**config.mk**
```make
export PLATFORM = asap7
export DESIGN_NAME = fpu_add_sub_swap_align_flat
export DESIGN_NICKNAME = d
export VERILOG_FILES = /design/src/rtl/fpu_add_sub_swap_align_if.sv /design/src/rtl/fpu_add_sub_swap_align.sv /design/src/flat_wrapper.sv
export SDC_FILE = /design/constraint.sdc
export NUM_CORES = 1
export LEC_CHECK = 0
export ABC_AREA = 1
export BUFFER_PORTS_ARGS = -buffer_cell BUFx4_ASAP7_75t_R
export CORE_MARGIN = 1.2
export CORE_UTILIZATION = 50
export CORNER = TC
export DETAILED_ROUTE_END_ITERATION = 8
export HOLD_SLACK_MARGIN = 3.0
export PLACE_DENSITY = 0.72
export SETUP_SLACK_MARGIN = 2.0
export SLEW_MARGIN = 20
export SYNTH_ARGS = -nofsm -noshare
export SYNTH_HDL_FRONTEND = slang
export SYNTH_HIERARCHICAL = 1
export SYNTH_MINIMUM_KEEP_SIZE = 0
export SYNTH_SLANG_ARGS = --single-unit
```
**constraint.sdc**
```tcl
# times in ps, capacitances in fF
create_clock -name i_clk -period 1070 [get_ports i_clk]
set_input_delay 53.5 -clock i_clk [delete_from_list [all_inputs] [get_ports i_clk]]
set_output_delay 53.5 -clock i_clk [all_outputs]
set_load 1 [all_outputs]
```
**src/rtl/fpu_add_sub_swap_align_if.sv**
```systemverilog
// Purpose: handshake and data bundle between the swap/align stage and its neighbours.
// Latency: none, wires only.
// Backpressure: carries i_ready from downstream and o_ready back upstream.
interface fpu_add_sub_swap_align_if #(
    parameter int EXP_W = 8,
    parameter int MAN_W = 23,
    parameter int GRS_W = 3
);
    localparam int DW = 1 + EXP_W + MAN_W;
    localparam int MW = 1 + MAN_W + GRS_W;

    logic             i_valid;
    logic             o_ready;
    logic [DW-1:0]    i_data_a;
    logic [DW-1:0]    i_data_b;
    logic             i_op_sub;
    logic             o_valid;
    logic             i_ready;
    logic             o_swap;
    logic             o_sign_big;
    logic             o_eff_sub;
    logic [EXP_W-1:0] o_exp;
    logic [MW-1:0]    o_mant_big;
    logic [MW-1:0]    o_mant_small;
    logic             o_special;

    modport slave (
        input  i_valid, i_data_a, i_data_b, i_op_sub, i_ready,
        output o_ready, o_valid, o_swap, o_sign_big, o_eff_sub,
               o_exp, o_mant_big, o_mant_small, o_special
    );

    modport master (
        output i_valid, i_data_a, i_data_b, i_op_sub, i_ready,
        input  o_ready, o_valid, o_swap, o_sign_big, o_eff_sub,
               o_exp, o_mant_big, o_mant_small, o_special
    );
endinterface

```
**src/rtl/fpu_add_sub_swap_align.sv**
```systemverilog
// Purpose: order two IEEE-754 operands by magnitude and right-align the smaller mantissa with GRS bits.
// Latency: 2 cycles accept to o_valid, one operation per cycle sustained.
// Backpressure: each stage advances when the one after it is empty or draining; o_ready is combinational.

// 8-bit magnitude comparator: a_i > b_i, equality, and |a_i - b_i|.
module add_sub_comp_8bit (
    input  logic [7:0] a_i,
    input  logic [7:0] b_i,
    output logic       a_gt_b_o,
    output logic       a_eq_b_o,
    output logic [7:0] abs_diff_o
);
    logic [8:0] sub_ab;
    logic [7:0] sub_ba;

    // Borrow out of a-b says b is larger; the opposite subtraction gives the magnitude then.
    always_comb begin
        sub_ab     = {1'b0, a_i} - {1'b0, b_i};
        sub_ba     = b_i - a_i;
        a_eq_b_o   = (sub_ab[7:0] == 8'd0) && !sub_ab[8];
        a_gt_b_o   = !sub_ab[8] && !a_eq_b_o;
        abs_diff_o = sub_ab[8] ? sub_ba : sub_ab[7:0];
    end
endmodule

module fpu_add_sub_swap_align #(
    parameter int EXP_W = 8,
    parameter int MAN_W = 23,
    parameter int GRS_W = 3
) (
    input  logic                     i_clk,
    input  logic                     i_rst_n,
    fpu_add_sub_swap_align_if.slave  bus
);
    localparam int MW   = 1 + MAN_W + GRS_W;
    localparam int SH_W = $clog2(MW + 1);
    localparam logic [EXP_W-1:0] MW_E  = EXP_W'(MW);
    localparam logic [SH_W-1:0]  MW_S  = SH_W'(MW);
    localparam logic [EXP_W-1:0] EXP_1 = EXP_W'(1);

    // Handshake: a slot may load when its successor can take its current content.
    logic adv1, adv2;
    logic s1_valid_q, s2_valid_q;

    assign adv2        = bus.i_ready | ~s2_valid_q;
    assign adv1        = adv2 | ~s1_valid_q;
    assign bus.o_ready = adv1;
    assign bus.o_valid = s2_valid_q;

    // Stage 1 combinational decode and ordering.
    logic             sa, sb, sb_eff;
    logic [EXP_W-1:0] exa, exb, ea, eb;
    logic [MAN_W-1:0] fa, fb;
    logic             ha, hb;
    logic             b_gt_a_exp, exp_eq, swap;
    logic [EXP_W-1:0] diff;

    add_sub_comp_8bit u_exp_cmp (
        .a_i        (eb),
        .b_i        (ea),
        .a_gt_b_o   (b_gt_a_exp),
        .a_eq_b_o   (exp_eq),
        .abs_diff_o (diff)
    );

    // Unpack fields; denormals use exponent 1 with no hidden bit so the comparison stays in magnitude order.
    always_comb begin
        sa     = bus.i_data_a[EXP_W+MAN_W];
        sb     = bus.i_data_b[EXP_W+MAN_W];
        exa    = bus.i_data_a[MAN_W +: EXP_W];
        exb    = bus.i_data_b[MAN_W +: EXP_W];
        fa     = bus.i_data_a[MAN_W-1:0];
        fb     = bus.i_data_b[MAN_W-1:0];
        ha     = (exa != '0);
        hb     = (exb != '0);
        ea     = ha ? exa : EXP_1;
        eb     = hb ? exb : EXP_1;
        sb_eff = sb ^ bus.i_op_sub;
        swap   = b_gt_a_exp | (exp_eq & ({hb, fb} > {ha, fa}));
    end

    logic             s1_swap_q, s1_sign_big_q, s1_eff_sub_q, s1_special_q, s1_hid_s_q;
    logic [EXP_W-1:0] s1_exp_q, s1_diff_q;
    logic [MW-1:0]    s1_mant_big_q;
    logic [MAN_W-1:0] s1_frac_s_q;

    // Stage 1 register: capture ordered operands when the slot advances with a new operation.
    always_ff @(posedge i_clk or negedge i_rst_n) begin
        if (!i_rst_n) begin
            s1_valid_q    <= 1'b0;
            s1_swap_q     <= 1'b0;
            s1_sign_big_q <= 1'b0;
            s1_eff_sub_q  <= 1'b0;
            s1_special_q  <= 1'b0;
            s1_hid_s_q    <= 1'b0;
            s1_exp_q      <= '0;
            s1_diff_q     <= '0;
            s1_mant_big_q <= '0;
            s1_frac_s_q   <= '0;
        end else if (adv1) begin
            s1_valid_q <= bus.i_valid;
            if (bus.i_valid) begin
                s1_swap_q     <= swap;
                s1_sign_big_q <= swap ? sb_eff : sa;
                s1_eff_sub_q  <= sa ^ sb ^ bus.i_op_sub;
                s1_special_q  <= (exa == '1) | (exb == '1);
                s1_exp_q      <= swap ? eb : ea;
                s1_diff_q     <= diff;
                s1_mant_big_q <= swap ? {hb, fb, {GRS_W{1'b0}}} : {ha, fa, {GRS_W{1'b0}}};
                s1_hid_s_q    <= swap ? ha : hb;
                s1_frac_s_q   <= swap ? fa : fb;
            end
        end
    end

    // Stage 2 alignment: shift into a double-width window so the low half holds everything shifted out.
    logic [SH_W-1:0] sh;
    logic [MW-1:0]   m_small;
    logic [2*MW-1:0] win;
    logic [MW-1:0]   aligned;

    always_comb begin
        m_small = {s1_hid_s_q, s1_frac_s_q, {GRS_W{1'b0}}};
        sh      = (s1_diff_q >= MW_E) ? MW_S : s1_diff_q[SH_W-1:0];
        win     = {m_small, {MW{1'b0}}} >> sh;
        aligned = win[2*MW-1:MW] | {{(MW-1){1'b0}}, |win[MW-1:0]};
    end

    logic             s2_swap_q, s2_sign_big_q, s2_eff_sub_q, s2_special_q;
    logic [EXP_W-1:0] s2_exp_q;
    logic [MW-1:0]    s2_mant_big_q, s2_mant_small_q;

    // Stage 2 register: outputs hold while downstream stalls.
    always_ff @(posedge i_clk or negedge i_rst_n) begin
        if (!i_rst_n) begin
            s2_valid_q      <= 1'b0;
            s2_swap_q       <= 1'b0;
            s2_sign_big_q   <= 1'b0;
            s2_eff_sub_q    <= 1'b0;
            s2_special_q    <= 1'b0;
            s2_exp_q        <= '0;
            s2_mant_big_q   <= '0;
            s2_mant_small_q <= '0;
        end else if (adv2) begin
            s2_valid_q <= s1_valid_q;
            if (s1_valid_q) begin
                s2_swap_q       <= s1_swap_q;
                s2_sign_big_q   <= s1_sign_big_q;
                s2_eff_sub_q    <= s1_eff_sub_q;
                s2_special_q    <= s1_special_q;
                s2_exp_q        <= s1_exp_q;
                s2_mant_big_q   <= s1_mant_big_q;
                s2_mant_small_q <= aligned;
            end
        end
    end

    assign bus.o_swap       = s2_swap_q;
    assign bus.o_sign_big   = s2_sign_big_q;
    assign bus.o_eff_sub    = s2_eff_sub_q;
    assign bus.o_special    = s2_special_q;
    assign bus.o_exp        = s2_exp_q;
    assign bus.o_mant_big   = s2_mant_big_q;
    assign bus.o_mant_small = s2_mant_small_q;
endmodule
```
**src/flat_wrapper.sv**
```systemverilog
// flat-port wrapper written by rule: the top's interface ports become plain ports
module fpu_add_sub_swap_align_flat 
#(
    parameter int EXP_W = 8,
    parameter int MAN_W = 23,
    parameter int GRS_W = 3
)
  (i_clk, i_rst_n, bus_i_valid, bus_i_data_a, bus_i_data_b, bus_i_op_sub, bus_i_ready, bus_o_ready, bus_o_valid, bus_o_swap, bus_o_sign_big, bus_o_eff_sub, bus_o_exp, bus_o_mant_big, bus_o_mant_small, bus_o_special);
  fpu_add_sub_swap_align_if #(.EXP_W(EXP_W), .MAN_W(MAN_W), .GRS_W(GRS_W)) bus_i ();
  input  logic i_clk;
  input  logic i_rst_n;
  input wire logic [$bits(bus_i.i_valid)-1:0] bus_i_valid;
  input wire logic [$bits(bus_i.i_data_a)-1:0] bus_i_data_a;
  input wire logic [$bits(bus_i.i_data_b)-1:0] bus_i_data_b;
  input wire logic [$bits(bus_i.i_op_sub)-1:0] bus_i_op_sub;
  input wire logic [$bits(bus_i.i_ready)-1:0] bus_i_ready;
  output wire logic [$bits(bus_i.o_ready)-1:0] bus_o_ready;
  output wire logic [$bits(bus_i.o_valid)-1:0] bus_o_valid;
  output wire logic [$bits(bus_i.o_swap)-1:0] bus_o_swap;
  output wire logic [$bits(bus_i.o_sign_big)-1:0] bus_o_sign_big;
  output wire logic [$bits(bus_i.o_eff_sub)-1:0] bus_o_eff_sub;
  output wire logic [$bits(bus_i.o_exp)-1:0] bus_o_exp;
  output wire logic [$bits(bus_i.o_mant_big)-1:0] bus_o_mant_big;
  output wire logic [$bits(bus_i.o_mant_small)-1:0] bus_o_mant_small;
  output wire logic [$bits(bus_i.o_special)-1:0] bus_o_special;
  assign bus_i.i_valid = bus_i_valid;
  assign bus_i.i_data_a = bus_i_data_a;
  assign bus_i.i_data_b = bus_i_data_b;
  assign bus_i.i_op_sub = bus_i_op_sub;
  assign bus_i.i_ready = bus_i_ready;
  assign bus_o_ready = bus_i.o_ready;
  assign bus_o_valid = bus_i.o_valid;
  assign bus_o_swap = bus_i.o_swap;
  assign bus_o_sign_big = bus_i.o_sign_big;
  assign bus_o_eff_sub = bus_i.o_eff_sub;
  assign bus_o_exp = bus_i.o_exp;
  assign bus_o_mant_big = bus_i.o_mant_big;
  assign bus_o_mant_small = bus_i.o_mant_small;
  assign bus_o_special = bus_i.o_special;
  fpu_add_sub_swap_align #(.EXP_W(EXP_W), .MAN_W(MAN_W), .GRS_W(GRS_W)) u_core (.i_clk(i_clk), .i_rst_n(i_rst_n), .bus(bus_i));
endmodule
```
==> results of run 1 <==
[layer usage]
layer  vias to the layer above  track usage  share of wire
M3                         565        0.218           0.51
M6                           0            0              0
M1                        4391            -              -
M5                           0       0.0278          0.036
M7                           -            0              0
M4                         103       0.0231          0.075
M2                        6265        0.234           0.38
[flip-flops by register name, summed over array words and instances (netlist names), 8 cells and up]
register / count
u_core/bus.o_exp: 8
u_core/s1_mant_big_q: 24
u_core/s1_diff_q: 8
u_core/bus.o_mant_small: 27
u_core/bus.o_mant_big: 24
u_core/s1_frac_s_q: 23
u_core/s1_exp_q: 8
[layout make-up]
class,count,area (µm²),share of cell area
Clock inverter,13,1.22,0.00678
Tie cell,136,5.95,0.0329
Clock buffer,19,3.72,0.0206
Sequential cell,133,50.4,0.279
Tap cell,128,3.73,0.0207
Inverter,190,8.40,0.0465
Multi-Input combinational cell,816,87.6,0.485
Timing Repair Buffer,213,19.7,0.109
[cell usage in the layout (no fill, tap or decap), types with 5 or more instances in the layout]
master and instances:
AOI21x1 98, INVx1 185, BUFx3 9, AND2x2 55, OAI22x1 7, TIEHIx1 133, DFFASRHQNx1 133, BUFx2 69
AO21x1 88, BUFx4 134, AND3x1 10, NOR2x1 139, OAI21x1 200, BUFx10 16, OA21x2 7, XOR2x2 15
MAJx2 10, AO221x1 8, XNOR2x2 14, NAND2x1 85, INVx4 5, NAND3x1 30, AND4x1 8, AO22x1 8
[worst reg2reg max path: cells and delay by family (launching register included)]
| kind | cells | stage delay [ps] |
|---|---|---|
| DFF | 1 | 69 |
| AOI/OAI and AO/OA | 4 | 104 |
| and+or+nand+nor | 8 | 293 |
| buffers and inverters | 2 | 119 |
[report_power, final]
| part | leakage (nW) | internal, W | switching (W) |
|---|---|---|---|
| clock network | 6.99 | 0.0000779 | 0.0000680 |
| registers | 22.3 | 0.000157 | 0.0000145 |
| logic | 93.6 | 0.000123 | 0.000188 |
[cell families (layout without fill, tap and decap cells)]
kind of cell | count (synthesis) | in the layout | share of synthesized area
fa+ha+maj | 12 | 12 | 0.0113
other cells | 2 | 136 | 0.000574
buf+inv | 258 | 435 | 0.0936
xor+xnor | 29 | 29 | 0.0305
flops | 133 | 133 | 0.331
compound gates | 427 | 427 | 0.313
simple gates | 348 | 348 | 0.220
[worst paths after layout]
path                                                                end  depth (start not counted)
worst max-delay path                 u_core/s1_frac_s_q[17]$_DFFE_PN0P_                         24
worst min-delay path            u_core/bus.o_mant_small[15]$_DFFE_PN0P_                          2
worst max register to register   u_core/bus.o_mant_small[0]$_DFFE_PN0P_                         14
worst min register to register  u_core/bus.o_mant_small[16]$_DFFE_PN0P_                          1
max in group asynchronous          u_core/bus.o_mant_big[7]$_DFFE_PN0P_                          3
min in group i_clk                       u_core/s1_exp_q[2]$_DFFE_PN0P_                          3
[per-stage QoR]
step	instance area, µm²	utilization	hold slack (ps)	instances	power (W)
final	181	0.601	6.06	1648	0.000629
after global routing	181	0.601	4.68	1648	0.000653
after CTS	181	0.601	3.51	1647	0.000631
after detailed placement	171	0.568	58.1	1547	0.000478
after global placement	171	0.568	58.4	1547	0.000476
after floorplan	158	-	32.3	1343	0.000419
==> impl_metrics.toml, run 1 <==
[power]
power_leakage_nw = 123
p_per_area_nw_per_um2 = 3480
peakVddDrop_mv = 1.26

[detailed_routing]
ant_nets = 0
wl_m3_um = 1660
drtIter0Drc = 281
vias = 11324
wl_m2_um = 1230
m4_length_um = 244
post_drt_wl_per_cell_um = 1.97
finalWirelength_um = 3250
via_per_inst = 6.87
drt_pass1_iterations = 4
drcViolationCount = 0

[logic_synthesis]
syn_avg_cell_area_um2 = 0.126
yosysTopAreaCell = "DFFASRHQNx1"
yosysUniqueCellTypes = 39
yosysTopAreaCellShare = 0.331
ys_top_cells_by_count = "OAI21x1 (200), INVx1 (187), NOR2x1 (139)"
yosysMostFrequentCell = "OAI21x1"
async_flop_share = 1.00
syn_area_um2 = 152
ys_seq_area_frac = 0.331
ys_ff_latch = 133
synth_area_leaders = "DFFASRHQNx1 (33%), OAI21x1 (15%), NOR2x1 (8.0%)"
syn_inst = 1209
synthFlopType = "DFFASRHQNx1"
ys_warn_count = 34

[floorplan]
row_count = 64
dieArea_um2 = 394
initial_core_util = 0.507
die_h_um = 19.9
ios = 137
die_w_um = 19.9
core_um2 = 300

[clocking]
ctsResizeCount = 0
cts_tree = "done"
clock_latency_ps = 86
clkSinkCount = 133
post_cts_hold_buffer_count = 68
numCtsBuffers = 17
cts_root_buffer = "BUFx4"
cts_setup_buffers = 0
cts.clk_slew.worst_paths_ps = 15
h-tree-depth = 4
clk_path_buf_depth = 2

[final_layout]
area_growth_pct = 18.6
fin_nets = 1578
antennaDiodeCount = 0
fillers = 1657
drive_gt1_frac = 0.240

[placement]
hpwl_um = 2380
place_congestion = 0.578
preCtsSetupSlack_ps = 368
io_buffers = 133

[critical_path]
crit_arrival_ps = 711
critPathKind = "in2reg"
cp.buffers_inverters = 10
r2r-start = "u_core/s1_diff_q[7]$_DFFE_PN0P_"
rrSetupSlack_ps = 476
start_kind = "primary input"
end_kind = "register"
critPathMostFrequentCell = "INVx1"
startpoint = "bus_i_data_b[26]"
crit_fanout = 89
max_stage_delay_ps = 112
cp.required_ps = 1130
slowest_stage = "INVx2"
crit_chain = "BUFx2 > BUFx4 > INVx1 > AND4x1 > AO21x1 > INVx1 > NAND2x1 > INVx1 > FAx1 > INVx1 > NOR3x1 > OAI21x1 > AOI21x1 > NAND2x1 > NOR3x1 > AND2x2 > INVx1 > AOI21x1 > AOI21x1 > BUFx6f > INVx2 > NOR2x1 > OAI21x1 > BUFx2"
critPathTopFamily = "buffers and inverters"

[timing]
finalCritPeriodShare = 0.608
tightest_slew_ps = 245
min_period_ps = 651
drv_slew = 0
rsz0062_at_grt = "false"
skew_ps = 7.05
hold_violations = 0
relSlewSlack = 0.236
max_freq_mhz = 1540
setup_ws_ps = 419
finalSetupTns_ps = 0
setup-violations-final = 0

[global_routing]
globalRouteOverflowTotal = 0
grt_use_total = 0.104
grt_pass1_wl_um = 5300
grt_pass1_vias = 10703
grt_max_degree = 90

[flow_run]
drv_cap = 0

[status]
status = "finished, final reports clean"

[min_path]
hold_class = "in2async"
Note: power is estimated with default switching activity, not from simulation.
==> run 2: changes to the inputs <==
--- a/config.mk
+++ b/config.mk
@@ -5,14 +5,14 @@
 export SDC_FILE = /design/constraint.sdc
 export NUM_CORES = 1
 export LEC_CHECK = 0
-export ABC_AREA = 1
+export ABC_AREA = 0
 export BUFFER_PORTS_ARGS = -buffer_cell BUFx4_ASAP7_75t_R
 export CORE_MARGIN = 1.2
 export CORE_UTILIZATION = 50
 export CORNER = TC
 export DETAILED_ROUTE_END_ITERATION = 8
 export HOLD_SLACK_MARGIN = 3.0
-export PLACE_DENSITY = 0.72
+export PLACE_DENSITY = 0.74
 export SETUP_SLACK_MARGIN = 2.0
 export SLEW_MARGIN = 20
 export SYNTH_ARGS = -nofsm -noshare
==> constraint.sdc (replaced) <==
# times in ps, capacitances in fF
create_clock -name i_clk -period 550 [get_ports i_clk]
set_input_delay 27.5 -clock i_clk [delete_from_list [all_inputs] [get_ports i_clk]]
set_output_delay 27.5 -clock i_clk [all_outputs]
set_load 1 [all_outputs]
==> run 2 against run 1 <==
Via count rose by 1.5%. Clock-buffer cell count is 2 higher. Worst hold slack improved by 0.85 ps. Setup slack worse by 350 ps. Clock skew shrank 1.3 ps. Design area fell by 3.4%. Synthesized area is 4.8% lower. Combinational power rose by 79%. Non-clock buffer count shrank 1. Clock power rose by 99%. Global-route usage grew 0.090 points. Die area shrank 4.2%. Largest power group unchanged.
==> impl_metrics.toml, run 2 <==
[final_layout]
fillers = 1469
most-common-layout-cells = "BUFx4 (134), DFFASRHQNx1 (133), TIEHIx1 (133)"
post-route-util = 0.615
fin_cells = 1511
fin_nets = 1445
largest_register_ffs = 27
area_growth_pct = 20.3
antennaDiodeCount = 0
final_common_cell = "BUFx4"
drive_gt1_frac = 0.401

[power]
p_int_w = 0.000776
pwr-share-seq = 0.307
p_per_area_nw_per_um2 = 7030
netSwitchingPower_w = 0.000451
power_leakage_nw = 129
swShare = 0.367
p_clk_frac = 0.237
peakVddDrop_mv = 2.39
combPwrFrac = 0.456

[timing]
rsz0062_at_grt = "false"
setup-violations-final = 0
finalCritPeriodShare = 0.872
drv_slew = 0
relSlewSlack = 0.468
skew_ps = 5.74
finalSetupTns_ps = 0
tightest_slew_ps = 170
hold_violations = 0
max_freq_mhz = 2080
holdWs_ps = 6.90
setup_ws_ps = 70.3
min_period_ps = 480

[detailed_routing]
wl_m3_um = 1590
post_drt_wl_per_cell_um = 2.20
drtIter0Drc = 422
vias = 11499
wl_m2_um = 1270
via_per_inst = 7.61
m4_length_um = 364
finalWirelength_um = 3330
drt_pass1_iterations = 4
drcViolationCount = 0
ant_nets = 0

[logic_synthesis]
ys_ff_latch = 133
async_flop_share = 1.00
syn_area_um2 = 145
yosysMostFrequentCell = "DFFASRHQNx1"
synth_compound_area_frac = 0.288
yosysTopAreaCell = "DFFASRHQNx1"
synth_xor_area_frac = 0.0302
yosysTopAreaCellShare = 0.348
ys_top_cells_by_count = "DFFASRHQNx1 (133), INVx1 (129), NAND2x1 (125)"
synth_comb_area_leader = "compound AO/OA/AOI/OAI gates"
synthAdderAreaFrac = 0.00824
synthSimpleGateAreaFrac = 0.242
ys_seq_area_frac = 0.348
yosysUniqueCellTypes = 56
ys_warn_count = 34
syn_inst = 1082
syn_avg_cell_area_um2 = 0.134
synthFlopType = "DFFASRHQNx1"
synth_area_leaders = "DFFASRHQNx1 (35%), NAND2x1 (7.5%), OA211x2 (6.1%)"

[clocking]
cts_root_buffer = "BUFx4"
cts_setup_buffers = 0
cts_tree = "done"
ctsResizeCount = 0
clk_path_buf_depth = 2
numCtsBuffers = 17
clkSinkCount = 133
h-tree-depth = 4
cts.clk_slew.worst_paths_ps = 16
clock_latency_ps = 85
post_cts_hold_buffer_count = 27

[global_routing]
grt_pass1_wl_um = 5250
grt_pass1_vias = 10282
globalRouteOverflowTotal = 0
grt_max_degree = 82
grt_use_total = 0.104

[critical_path]
cp.required_ps = 611
crit_arrival_ps = 541
max_stage_delay_ps = 43
cp.buffers_inverters = 4
r2r-start = "u_core/s1_diff_q[5]$_DFFE_PN0P_"
start_kind = "primary input"
cp_num_cells = 19
critPathTopFamily = "simple AND/OR/NAND/NOR gates"
critPathKind = "in2reg"
crit_fanout = 13
slowest_stage = "OR4x1"
rr_endpoint = "u_core/bus.o_mant_small[0]$_DFFE_PN0P_"
crit_chain = "BUFx4 > OR4x1 > NOR2x1 > OR2x2 > INVx1 > AND2x2 > FAx1 > NOR2x1 > AO221x1 > AO221x1 > XNOR2x1 > OR4x1 > NOR3x1 > AND2x2 > AO21x2 > BUFx6f > OA21x2 > AO22x1 > BUFx2"
rrSetupSlack_ps = 76
end_kind = "register"
rr_worst_depth = 10

[flow_run]
drv_cap = 0

[placement]
place_congestion = 0.603
dp_cells = 1442
preCtsSetupSlack_ps = 1.94
io_buffers = 133
hpwl_um = 2510

[floorplan]
dieArea_um2 = 378
die_w_um = 19.4
initial_core_util = 0.511
die_h_um = 19.4
row_count = 62
ios = 137
core_um2 = 284

[status]
status = "finished, final reports clean"

[min_path]
hold_start = "bus_i_data_b[6]"
holdPathStages = 4
hold_class = "in2reg"
hold_end = "u_core/s1_mant_big_q[9]$_DFFE_PN0P_"
[run 2: changes by cell type in the layout (fill, tap and decap cells not counted), sizes merged, moves of 50 or more]
| cell | delta |
|---|---|
| AO21 | -50 |
| AOI21 | -85 |
| INV | -61 |
| NOR2 | -121 |
| OA21 | +57 |
| OA211 | +74 |
| OAI21 | -183 |
| OR2 | +53 |
| OR3 | +72 |
[run 2: power groups by stage]
stage                     sequential (W)  combinational, W  clock (W)
after floorplan                 0.000371          0.000437          0
after global placement          0.000381          0.000549          0
after detailed placement        0.000382          0.000551          0
after CTS                       0.000377          0.000556   0.000292
after global routing            0.000380          0.000585   0.000301
final                           0.000377          0.000560   0.000290
[run 2: cell families after synthesis]
kind of cell,after synthesis
adder cells (fa/ha/maj),8
AND/OR/NAND/NOR,380
XOR/XNOR,27
flip-flops,133
AO/OA/AOI/OAI,327
buffers and inverters,205
other,2
[run 2: cell type report]
type                            instances  area (µm²)  area share
Clock inverter                         11        1.33     0.00760
Tie cell                              136        5.95      0.0341
Inverter                              132        5.86      0.0336
Timing Repair Buffer                  212        20.8       0.119
Tap cell                              124        3.62      0.0207
Sequential cell                       133        50.4       0.289
Clock buffer                           21        3.99      0.0229
Multi-Input combinational cell        742        82.5       0.473
[run 2: worst max path at each step]
stage / start / endpoint / slack [ps]
6_report: bus_i_data_b[26] / u_core/s1_sign_big_q$_DFFE_PN0P_ / 70
5_1_grt: bus_i_data_b[26] / u_core/s1_sign_big_q$_DFFE_PN0P_ / 56
3_3_place_gp: bus_i_data_b[30] / u_core/s1_mant_big_q[5]$_DFFE_PN0P_ / 7
4_1_cts: bus_i_data_b[26] / u_core/s1_sign_big_q$_DFFE_PN0P_ / 74
2_1_floorplan: bus_i_data_b[26] / u_core/s1_exp_q[3]$_DFFE_PN0P_ / 12
3_5_place_dp: bus_i_data_b[26] / u_core/s1_mant_big_q[5]$_DFFE_PN0P_ / 2
[run 2: routing by layer]
layer  GRT usage  part of all wire
M7             0                 0
M6             0                 0
M5        0.0255             0.031
M4        0.0300              0.11
M3         0.202              0.48
M2         0.254              0.38
[run 2: worst reg2reg max path, stage delays in order (launching register included)]
cell and delay (ps):
DFFASRHQNx1 80, AND3x1 66, BUFx3 52, AND4x1 50, OA33x2 36, AND3x1 27, OA22x2 29, AND5x1 39
AND5x1 42, AND4x1 35, OAI21x1 11
[run 2: through the flow]
step / total power (W) / area, µm²
final: 0.00123 / 175
after global placement: 0.000930 / 166
after CTS: 0.00122 / 173
after global routing: 0.00127 / 175
after floorplan: 0.000808 / 151
after detailed placement: 0.000932 / 166
==> run 3: changes to the inputs <==
--- a/config.mk
+++ b/config.mk
@@ -12,7 +12,7 @@
 export CORNER = TC
 export DETAILED_ROUTE_END_ITERATION = 8
 export HOLD_SLACK_MARGIN = 3.0
-export PLACE_DENSITY = 0.74
+export PLACE_DENSITY = 0.71
 export SETUP_SLACK_MARGIN = 2.0
 export SLEW_MARGIN = 20
 export SYNTH_ARGS = -nofsm -noshare
==> run 3 against run 2 <==
Sequential share of layout area is 0.072 points lower. Core utilization is 0.15 points higher. Sequential cell count stayed put. Sequential power hardly changed. Power is 0.13% lower. Via count is 1.3% higher. First-iteration DRC count is 4.7% higher. Critical endpoint is now u_core/s1_mant_big_q[12]$_DFFE_PN0P_. Largest cell class unchanged. Highest routed layer unchanged.
==> impl_metrics.toml, run 3 (same netlist as run 2, synthesis figures left out) <==
[timing]
finalCritPeriodShare = 0.893
setup-violations-final = 0
max_freq_mhz = 2040
relSlewSlack = 0.372
rsz0062_at_grt = "false"
skew_ps = 7.42
tightest_slew_ps = 201
finalSetupTns_ps = 0
hold_violations = 0
min_period_ps = 491
drv_slew = 0

[critical_path]
rr_worst_depth = 10
start_kind = "primary input"
rr_endpoint = "u_core/bus.o_mant_small[0]$_DFFE_PN0P_"
cp.required_ps = 624
critPathKind = "in2reg"
rrSetupSlack_ps = 74
r2r-start = "u_core/s1_diff_q[5]$_DFFE_PN0P_"
crit_fanout = 24
crit_chain = "BUFx4 > OR4x1 > NOR2x1 > OR2x2 > INVx1 > AND2x2 > FAx1 > NOR2x1 > AO221x1 > AO221x1 > XNOR2x1 > OR4x1 > OA31x2 > AO21x2 > BUFx6f > OR3x1 > OA211x2 > BUFx2"
crit_arrival_ps = 565
max_stage_delay_ps = 43
slowest_stage = "OR4x1"
end_kind = "register"
startpoint = "bus_i_data_b[26]"

[clocking]
h-tree-depth = 4
clk_path_buf_depth = 2
cts_root_buffer = "BUFx4"
cts.clk_slew.worst_paths_ps = 15
cts_tree = "done"
numCtsBuffers = 17
clkSinkCount = 133
clock_latency_ps = 87

[placement]
io_buffers = 133
dp_cells = 1442
place_congestion = 0.586
hpwl_um = 2550

[power]
combPwrFrac = 0.460
swShare = 0.363
netSwitchingPower_w = 0.000445
p_clk_frac = 0.233
p_int_w = 0.000780
pwr-share-seq = 0.308
p_per_area_nw_per_um2 = 7000
peakVddDrop_mv = 2.58
power_leakage_nw = 129

[detailed_routing]
drcViolationCount = 0
vias = 11652
drtIter0Drc = 442
finalWirelength_um = 3400
post_drt_wl_per_cell_um = 2.23
via_per_inst = 7.64
drt_pass1_iterations = 4
ant_nets = 0

[final_layout]
final_common_cell = "BUFx4"
area_growth_pct = 20.6
most-common-layout-cells = "BUFx4 (134), DFFASRHQNx1 (133), TIEHIx1 (133)"
fin_nets = 1460
fin_cells = 1526
largest_register_ffs = 27
antennaDiodeCount = 0
drive_gt1_frac = 0.407

[min_path]
hold_end = "u_core/s1_frac_s_q[12]$_DFFE_PN0P_"
holdPathStages = 4
hold_start = "bus_i_data_a[12]"
hold_class = "in2reg"

[flow_run]
drv_cap = 0

[global_routing]
grt_use_total = 0.107
grt_pass1_vias = 10460
globalRouteOverflowTotal = 0
grt_max_degree = 69
grt_pass1_wl_um = 5360

[status]
status = "finished, final reports clean"

[floorplan]
core_um2 = 284
row_count = 62
die_w_um = 19.4
dieArea_um2 = 378
die_h_um = 19.4
initial_core_util = 0.511
ios = 137
run 3: routing by layer:
metal | vias up | wire length, µm | track usage
M1 | 4326 | - | -
M2 | 6472 | 1350 | 0.264
M3 | 757 | 1630 | 0.207
M4 | 97 | 320 | 0.0287
M5 | 0 | 102 | 0.0260
M6 | 0 | 0 | 0
M7 | - | 0 | 0
run 3: metrics by stage:
| step | cell area (µm²) | power [W] | worst slack, ps | util | hold WS (ps) |
|---|---|---|---|---|---|
| after CTS | 174 | 0.00122 | 67.1 | 0.613 | 3.15 |
| after global routing | 175 | 0.00127 | 51.4 | 0.616 | 3.49 |
| final | 175 | 0.00123 | 59.0 | 0.616 | 7.84 |
| after detailed placement | 166 | 0.000934 | 1.94 | 0.585 | 49.3 |
| after floorplan | 151 | 0.000808 | 12.4 | - | 6.34 |
| after global placement | 166 | 0.000931 | 5.19 | 0.585 | 49.2 |
run 3: critical path: cells and delay by family:
kind	cells	cell delay [ps]
buf+inv	4	80
simple gates	7	206
fa+ha+maj	1	38
compound gates	5	178
xor+xnor	1	26
run 3: power groups by stage:
| stage | combinational (W) | sequential, W | clock, W |
|---|---|---|---|
| floorplan | 0.000437 | 0.000371 | 0 |
| finish | 0.000563 | 0.000377 | 0.000285 |
| global route | 0.000588 | 0.000380 | 0.000297 |
| global placement | 0.000550 | 0.000381 | 0 |
| CTS | 0.000560 | 0.000377 | 0.000287 |
| detailed placement | 0.000552 | 0.000382 | 0 |
run 3: worst max-delay path by stage:
stage               slack (ps)                              endpoint
finish                      59  u_core/s1_mant_big_q[12]$_DFFE_PN0P_
global placement             5  u_core/s1_mant_big_q[17]$_DFFE_PN0P_
global route                51  u_core/s1_mant_big_q[12]$_DFFE_PN0P_
detailed placement           2  u_core/s1_mant_big_q[11]$_DFFE_PN0P_
floorplan                   12        u_core/s1_exp_q[3]$_DFFE_PN0P_
CTS                         67  u_core/s1_mant_big_q[16]$_DFFE_PN0P_
run 3: cell type report:
type	instances	area, µm²
clock buffer	23	4.17
timing repair buffer	227	21.6
tap	124	3.62
inverter	132	5.86
multi-input combinational	742	82.5
clock inverter	9	0.831
fill	1504	109
tie	136	5.95
sequential	133	50.4
run 3: timing repair:
item,4_1_cts,5_1_grt
endpoints found under the hold margin,107,23
setup buffers,0,0
hold buffers,37,15
